--- config.mk ---
export PLATFORM = ihp-sg13g2
export DESIGN_NAME = sid_voice_regs
export DESIGN_NICKNAME = d
export VERILOG_FILES = /design/src/rtl/sid_voice_regs.sv
export SDC_FILE = /design/constraint.sdc
export NUM_CORES = 1
export LEC_CHECK = 0
export ABC_AREA = 1
export BUFFER_PORTS_ARGS = -buffer_cell sg13g2_buf_2
export CAP_MARGIN = 10
export CORE_MARGIN = 20
export CORE_UTILIZATION = 56
export DETAILED_ROUTE_END_ITERATION = 10
export GPL_ROUTABILITY_DRIVEN = 0
export GPL_TIMING_DRIVEN = 1
export PLACE_DENSITY = 0.88
export REMOVE_ABC_BUFFERS = 1
export SYNTH_ARGS = -nofsm -noshare
export SYNTH_HDL_FRONTEND = slang
export SYNTH_SLANG_ARGS = --single-unit
--- constraint.sdc ---
create_clock -name clk -period 2.93 [get_ports clk]
set_input_delay 0.293 -clock clk [delete_from_list [all_inputs] [get_ports clk]]
set_output_delay 0.293 -clock clk [all_outputs]
set_load 0.01 [all_outputs]
--- src/rtl/sid_voice_regs.sv ---
// SID voice register block: bus access FSM, write-only shadowed frequency and
// pulse-width registers with atomic commit, control register, oscillator readback.
module sid_voice_regs (
  input  logic        clk,
  input  logic        rst,
  input  logic        cs,
  input  logic        we,
  input  logic [4:0]  addr,
  input  logic [7:0]  wdata,
  output logic [7:0]  rdata,
  output logic        rvalid,
  output logic [15:0] freq,
  output logic [11:0] pw,
  output logic [7:0]  ctrl,
  output logic        upd,
  input  logic [23:0] wave_in,
  input  logic [11:0] noise_in
);

  localparam logic [4:0] ADDR_FREQ_LO = 5'h00;
  localparam logic [4:0] ADDR_FREQ_HI = 5'h01;
  localparam logic [4:0] ADDR_PW_LO   = 5'h02;
  localparam logic [4:0] ADDR_PW_HI   = 5'h03;
  localparam logic [4:0] ADDR_CTRL    = 5'h04;
  localparam logic [4:0] ADDR_OSC     = 5'h1B;
  localparam logic [4:0] ADDR_NOISE   = 5'h1C;

  typedef enum logic [1:0] {
    ST_IDLE,
    ST_ACCESS,
    ST_HOLD
  } state_t;

  state_t      r_state;
  state_t      w_next_state;

  logic        r_we;
  logic [4:0]  r_addr;
  logic [7:0]  r_wdata;
  logic [7:0]  r_freq_lo;
  logic [7:0]  r_pw_lo;
  logic [15:0] r_freq;
  logic [11:0] r_pw;
  logic [7:0]  r_ctrl;
  logic        r_upd;
  logic [7:0]  r_rdata;
  logic        r_rvalid;

  logic        w_do_write;
  logic        w_do_read;
  logic [7:0]  w_rd_data;

  always_ff @(posedge clk or posedge rst) begin
    if (rst) begin
      r_state <= ST_IDLE;
    end else begin
      // NOTE: sequential state uses non-blocking assignment so every register
      // samples pre-edge values regardless of block ordering.
      r_state <= w_next_state;
    end
  end

  // A single cs assertion yields exactly one access; HOLD absorbs the rest of it.
  always_comb begin
    // NOTE: default first so no path leaves the output unassigned (no latch).
    w_next_state = r_state;
    case (r_state)
      ST_IDLE:   if (cs) w_next_state = ST_ACCESS;
      ST_ACCESS: w_next_state = cs ? ST_HOLD : ST_IDLE;
      ST_HOLD:   if (!cs) w_next_state = ST_IDLE;
      default:   w_next_state = ST_IDLE;
    endcase
  end

  always_ff @(posedge clk or posedge rst) begin
    if (rst) begin
      r_we    <= 1'b0;
      r_addr  <= 5'h00;
      r_wdata <= 8'h00;
    end else if (r_state == ST_IDLE && cs) begin
      r_we    <= we;
      r_addr  <= addr;
      r_wdata <= wdata;
    end
  end

  assign w_do_write = (r_state == ST_ACCESS) &&  r_we;
  assign w_do_read  = (r_state == ST_ACCESS) && !r_we;

  // Voice registers are write-only; only the oscillator taps read back.
  always_comb begin
    w_rd_data = 8'h00;
    case (r_addr)
      ADDR_OSC:   w_rd_data = wave_in[23:16];
      ADDR_NOISE: w_rd_data = noise_in[11:4];
      default:    w_rd_data = 8'h00;
    endcase
  end

  always_ff @(posedge clk or posedge rst) begin
    if (rst) begin
      r_freq_lo <= 8'h00;
      r_pw_lo   <= 8'h00;
      r_freq    <= 16'h0000;
      r_pw      <= 12'h000;
      r_ctrl    <= 8'h00;
      r_upd     <= 1'b0;
      r_rdata   <= 8'h00;
      r_rvalid  <= 1'b0;
    end else begin
      r_upd    <= 1'b0;
      r_rvalid <= 1'b0;
      if (w_do_write) begin
        case (r_addr)
          ADDR_FREQ_LO: r_freq_lo <= r_wdata;
          ADDR_FREQ_HI: begin
            r_freq <= {r_wdata, r_freq_lo};
            r_upd  <= 1'b1;
          end
          ADDR_PW_LO:   r_pw_lo <= r_wdata;
          ADDR_PW_HI: begin
            r_pw  <= {r_wdata[3:0], r_pw_lo};
            r_upd <= 1'b1;
          end
          ADDR_CTRL:    r_ctrl <= r_wdata;
          default:      ;
        endcase
      end
      if (w_do_read) begin
        r_rdata  <= w_rd_data;
        r_rvalid <= 1'b1;
      end
    end
  end

  assign freq   = r_freq;
  assign pw     = r_pw;
  assign ctrl   = r_ctrl;
  assign upd    = r_upd;
  assign rdata  = r_rdata;
  assign rvalid = r_rvalid;

endmodule

==> reports/qor.txt, run 1 <==
Status - finished with violations
Violations in the final reports - max-fanout violations
CP Capture Type - flop
Seq pwr share - 0.646
Net Sw Frac - 0.181
Max-fanout violation count - 1
DR WL Metal4 - 221 microns
Diode count - 0
Wl on Metal2 - 6040 microns
Slew Limit Fails - 0
Critical Path Max Stage Delay - 0.23 ns
Sum Neg Setup Slack - 0 ns
Post-Place Setup Slack - 1.57 ns
Final setup fails - 0
Sequential area share after synthesis - 0.641
Post-Place Cells - 434
Hold Vio Cnt, Final - 0
First-pass GRT wire length - 16400 microns
Final wirelength - 10700 microns
Crit path max-delay cell type - dfrbpq_1
Num ports - 99
Clock buffer depth - 2
Pwr Density - 375 nW/um^2
Clock Skew - 0.00513 ns
Port Buf Inserts - 78
Internal Power - 2.19 mW
Worst Hold End - r_state[1]$_DFFE_PP0P_
Layout area overhead - 19.7%
Worst hold path cell count - 3
Ys Warns - 1
Num CTS Buffers - 17
Flops & latches, synth - 78
Initial DRC count - 135
Syn Area/Cell - 17.7 sq um
Fillers - 448
Final antenna-violating net count - 0
# nets final - 506
Max-capacitance violation count - 0
DRC - 0
Cts hold-fix bufs - 0
WS Path Type - reg -> reg
CORE AREA - 10100 sq um
Slew Limit Headroom - 0.882
All-Layer GR Usage - 0.0736
DP HPWL - 8530 microns
Reg clk slew, reported paths - 0.03 ns
Largest net degree at the start of global routing - 17
Highest metal used - Metal4
CP max FO - 8
Switch Pwr - 486 uW
Die width - 143 microns
DIE AREA - 20500 sq um
Dpl cell area - 6740 sq um
Vias - 2561
Yosys cell types - 18
Metal3 WL - 4410 microns
CP required - 3.14 ns
CTS tree - built
# rows - 26
Most frequent cells in the layout - nand2_1 (117), dfrbpq_1 (78), buf_2 (78)
Commonest non-fill, non-tap cell in the layout - nand2_1
Syn Inst Count - 337
Core Util, Final - 0.707
Actual slew at the worst max-slew pin - 0.297 ns
N_taps - 0
HP Class - in -> reg
Worst Slack Setup Final - 1.59 ns
RSZ-0062 raised after global routing - no
R2R Setup Slk - 1.59 ns
Number of global-route vias before repair - 2521
Post-CTS setup buffers - 0
P_leak - 232 nW
Worst VDD drop - 4310 uV
Skew-Pair Late Insertion Delay - 0.33 ns
Clock power share - 0.249
Post-Syn Area - 5970 sq um
Final period util - 0.456
Share of layout cells above drive strength 1 - 0.230
Pre-antenna DRT Iters - 4
Clk Tree Root Cell - buf_4
Initial antenna violation count - 0
Crit path cell chain - nand3_1 -> nor2_2 -> buf_1 -> nand2_1 -> buf_1 -> nand2_1 -> nand2_1
Hold path start - cs
Routed vias/inst - 5.65
CP startpoint kind - flop
R2R Path Start - r_state[0]$_DFFE_PP0P_
H-tree depth - 4
Starting Density - 0.591
Most used cell along the critical path - nand2_1
Post-DR wirelength/cell - 23.6 microns
Critical Path AT - 1.55 ns
Period minus WS final - 1.34 ns
Gates resized, CTS repair - 0
Comb power frac - 0.106
Final Non-Filler Cells - 453
Final Cell Area - 7140 sq um
Worst r2r dst - pw[7]$_DFFE_PP0P_
R2R cell count - 7
Clock Sink Count - 78
Grt ovf - 0
Die height - 143 microns
Fmax - 0.748 GHz
sequential cells by signal (all words and copies together) (netlist names):
name / count
ctrl: 8
freq: 16
pw: 12
r_addr: 5
r_freq_lo: 8
r_pw_lo: 8
r_state: 2
r_wdata: 8
r_we: 1
rdata: 8
rvalid: 1
upd: 1
critical path: cells and delay by family, from the launching register on:
family	cells	cell delay, ns
AND/OR/NAND/NOR	5	0.62
buffers and inverters	2	0.36
flip-flops	1	0.23
power by group through the flow:
stage	logic, mW	registers (mW)	clock network [mW]
2_1_floorplan	0.137	1.75	0
3_3_place_gp	0.278	1.74	0
5_1_grt	0.318	1.74	0.720
4_1_cts	0.287	1.73	0.679
3_5_place_dp	0.287	1.75	0
6_report	0.283	1.73	0.666
layer usage:
| metal | vias up | global-route usage |
|---|---|---|
| Metal1 | 1389 | - |
| Metal2 | 1139 | 0.194 |
| Metal3 | 33 | 0.110 |
| Metal4 | 0 | 0 |
| Metal5 | - | 0 |
stage by stage:
step | hold WS [ns] | total power, mW
after floorplan | 0.268 | 1.89
after global placement | 0.275 | 2.02
after detailed placement | 0.277 | 2.03
after CTS | 0.112 | 2.70
after global routing | 0.102 | 2.78
final | 0.120 | 2.68
synth_stat cells:
cell type,instances,area share
a21oi_1,12,0.018
buf_1,4,0.0049
buf_2,2,0.0030
buf_4,5,0.012
buf_8,2,0.0079
dfrbpq_1,78,0.64
inv_1,14,0.013
inv_2,2,0.0024
mux2_1,3,0.0091
nand2_1,117,0.14
nand2_2,4,0.0073
nand3_1,46,0.070
nor2_1,16,0.019
nor2_2,2,0.0036
nor2b_1,1,0.0015
nor2b_2,1,0.0021
nor3_1,3,0.0046
o21ai_1,25,0.038
final cells by class:
| cell class | instances | area [sq um] | area share |
|---|---|---|---|
| Sequential cell | 78 | 3820 | 0.535 |
| Multi-Input combinational cell | 230 | 1890 | 0.264 |
| Timing Repair Buffer | 110 | 940 | 0.132 |
| Clock buffer | 17 | 392 | 0.0549 |
| Inverter | 16 | 90.7 | 0.0127 |
| Clock inverter | 2 | 10.9 | 0.00152 |
how the worst max path moves through the flow:
stage / from / end / slack, ns / cells past startpoint
after global placement: rst / freq[10]$_DFFE_PP0P_ / 1.59 / 5
after global routing: r_state[0]$_DFFE_PP0P_ / pw[7]$_DFFE_PP0P_ / 1.46 / 7
after detailed placement: rst / pw[8]$_DFFE_PP0P_ / 1.57 / 5
after CTS: r_state[0]$_DFFE_PP0P_ / pw[6]$_DFFE_PP0P_ / 1.59 / 7
final: r_state[0]$_DFFE_PP0P_ / pw[7]$_DFFE_PP0P_ / 1.59 / 7
after floorplan: rst / ctrl[0]$_DFFE_PP0P_ / 1.07 / 1
logic make-up after synthesis:
| logic type | synth area share |
|---|---|
| buffers and inverters | 0.0432 |
| flip-flops | 0.641 |
| AO/OA/AOI/OAI | 0.0563 |
| multiplexers | 0.00912 |
| AND/OR/NAND/NOR | 0.251 |
Power figures use the tool's default switching activity.
==> run 2, diff against run 1 <==
- CORE_UTILIZATION: 56 -> 47
- PLACE_DENSITY: 0.88 -> 0.78
- clock period: 2.93 -> 1.2 ns (I/O delays scaled with it)
==> run 2 against run 1 <==
Against the previous run:
- sequential share of layout area is 2.5 points lower
- sequential power grew 140%
- power increased by 150%
- clock power rose by 150%
- first-iteration DRC count shrank 44%
- non-clock buffer count is 20 higher
- hold slack lost 0.090 ns
- routed wire length rose by 7.2%
- utilization is 10 points lower
- the flow still finishes with violations (max-fanout violations)
==> reports/qor.txt, run 2 (same netlist as run 1, synthesis figures left out) <==
RSZ-0062 raised after global routing - no
Largest net degree at the start of global routing - 17 (unchanged)
Pwr Density - 886 nW/um^2 (+140%)
DRC - 0 (unchanged)
Core Util, Final - 0.608 (-0.0995)
Post-CTS setup buffers - 0 (unchanged)
Period minus WS final - 1.10 ns (-0.232 ns)
Initial antenna violation count - 0 (unchanged)
R2R Path Start - r_state[1]$_DFFE_PP0P_
Layout area overhead - 25.5%
Clock buffer depth - 2 (unchanged)
Final Power - 6.63 mW (+150%)
Status - finished with violations
Actual slew at the worst max-slew pin - 0.317 ns (+0.0201 ns)
DP HPWL - 8940 microns (+4.7%)
Initial DRC count - 76 (-44%)
All-Layer GR Usage - 0.0680 (-0.00561)
R2R cell count - 7 (unchanged)
Clock Skew - 0.00379 ns (-0.00134 ns)
Post-Place Cells - 439 (+1.2%)
Final antenna-violating net count - 0 (unchanged)
Final hold slack - 0.0295 ns (-0.0902 ns)
HP Class - in -> reg
Slew Limit Fails - 0 (unchanged)
Clock Sink Count - 78 (unchanged)
Pre-antenna DRT Iters - 4 (unchanged)
Max reg flops - 16 (unchanged)
# rows - 29 (+12%)
Reg clk slew, reported paths - 0.03 ns (about the same)
Fmax - 0.906 GHz (+21%)
Number of cells on the critical path - 7 (unchanged)
CP Capture Type - flop
Worst r2r dst - pw[3]$_DFFE_PP0P_
N_taps - 0 (unchanged)
Num CTS Buffers - 17 (unchanged)
Share of layout cells above drive strength 1 - 0.241 (+0.0114)
Routed vias/inst - 5.60 (-0.90%)
R2R Setup Slk - 0.1 ns (-1.50 ns)
Grt ovf - 0 (unchanged)
First-pass GRT wire length - 17800 microns (+8.4%)
Crit path max-delay cell type - dfrbpq_1
DIE AREA - 23300 sq um (+14%)
Final setup fails - 0 (unchanged)
CP required - 1.41 ns (-1.73 ns)
H-tree depth - 4 (unchanged)
Crit path from - r_state[1]$_DFFE_PP0P_
Cts hold-fix bufs - 15 (+15)
Skew-Pair Late Insertion Delay - 0.33 ns (about the same)
CP max FO - 8 (unchanged)
Critical Path Max Stage Delay - 0.21 ns (-0.02 ns)
Critical Path AT - 1.31 ns (-0.24 ns)
CTS tree - built
WS Path Type - reg -> reg
Final period util - 0.920 (+0.464)
Hold Vio Cnt, Final - 0 (unchanged)
Post-DR wirelength/cell - 24.2 microns (+2.6%)
Worst VDD drop - 12900 uV (+200%)
Max-capacitance violation count - 0 (unchanged)
Commonest non-fill, non-tap cell in the layout - nand2_1
Number of global-route vias before repair - 2742 (+8.8%)
Gates resized, CTS repair - 0 (unchanged)
Clk Tree Root Cell - buf_4
Post-Place Setup Slack - 0.125 ns (-1.44 ns)
Crit path cell chain - inv_2 -> nand3_1 -> nor2_2 -> buf_8 -> buf_1 -> nand3_1 -> nand2_1
Buf+Inv Stages, Crit Path - 3 (+1)
Final wirelength - 11400 microns (+7.2%)
Violations in the final reports - max-fanout violations
Diode count - 0 (unchanged)
Most frequent cells in the layout - nand2_1 (117), buf_2 (85), dfrbpq_1 (78)
Most used cell along the critical path - nand3_1
Num ports - 99 (unchanged)
Worst Slack Setup Final - 0.0961 ns (-1.50 ns)
Starting Density - 0.485 (-0.106)
Die width - 153 microns (+6.6%)
Slew Limit Headroom - 0.874 (-0.00802)
Final Non-Filler Cells - 473 (+4.4%)
P_leak - 348 nW (+50%)
# nets final - 526 (+4.0%)
CORE AREA - 12300 sq um (+22%)
Vias - 2650 (+3.5%)
Top cell family by delay on the critical path - simple AND/OR/NAND/NOR gates
Crit path to - pw[3]$_DFFE_PP0P_
CP startpoint kind - flop
Port Buf Inserts - 78 (unchanged)
Max-fanout violation count - 1 (unchanged)
Die height - 153 microns (+6.6%)
[run 2: per-stage QoR]
step	instance area [sq um]	setup TNS [ns]
2_1_floorplan	5800	-38.15
3_3_place_gp	6840	0
3_5_place_dp	6840	0
4_1_cts	7480	0
5_1_grt	7480	0
6_report	7480	0
[run 2: worst min-delay path by stage]
| stage | start | to | slack [ns] | depth (start not counted) |
|---|---|---|---|---|
| final | noise_in[5] | rdata[1]$_DFFE_PP0P_ | 0.03 | 5 |
| after global routing | wave_in[17] | rdata[1]$_DFFE_PP0P_ | 0.03 | 5 |
| after CTS | noise_in[5] | rdata[1]$_DFFE_PP0P_ | 0.02 | 5 |
| after detailed placement | freq[1]$_DFFE_PP0P_ | freq[1]$_DFFE_PP0P_ | 0.28 | 2 |
| after global placement | freq[1]$_DFFE_PP0P_ | freq[1]$_DFFE_PP0P_ | 0.27 | 2 |
| after floorplan | cs | r_state[1]$_DFFE_PP0P_ | 0.21 | 2 |
[run 2: per-layer routing]
metal	global-route usage	vias to the layer above	wire [microns]
Metal1	-	1431	-
Metal2	0.181	1183	6650
Metal3	0.0999	36	4620
Metal4	0.00137	0	171
Metal5	0	-	0
[run 2: cell type report]
| type | instances | area [sq um] |
|---|---|---|
| Fill cell | 645 | 4830 |
| Clock inverter | 2 | 10.9 |
| Inverter | 16 | 90.7 |
| Timing Repair Buffer | 130 | 1280 |
| Clock buffer | 17 | 392 |
| Sequential cell | 78 | 3820 |
| Multi-Input combinational cell | 230 | 1890 |
[run 2: power by group]
group / internal (mW) / switching (mW)
combinational: 0.316 / 0.429
sequential: 4.07 / 0.157
clock: 1.01 / 0.655
[run 2: worst register-to-register path, stage delays in order, from the launching register on]
cell	delay, ns
dfrbpq_1	0.21
inv_2	0.04
nand3_1	0.13
nor2_2	0.16
buf_8	0.12
buf_1	0.14
nand3_1	0.11
nand2_1	0.07
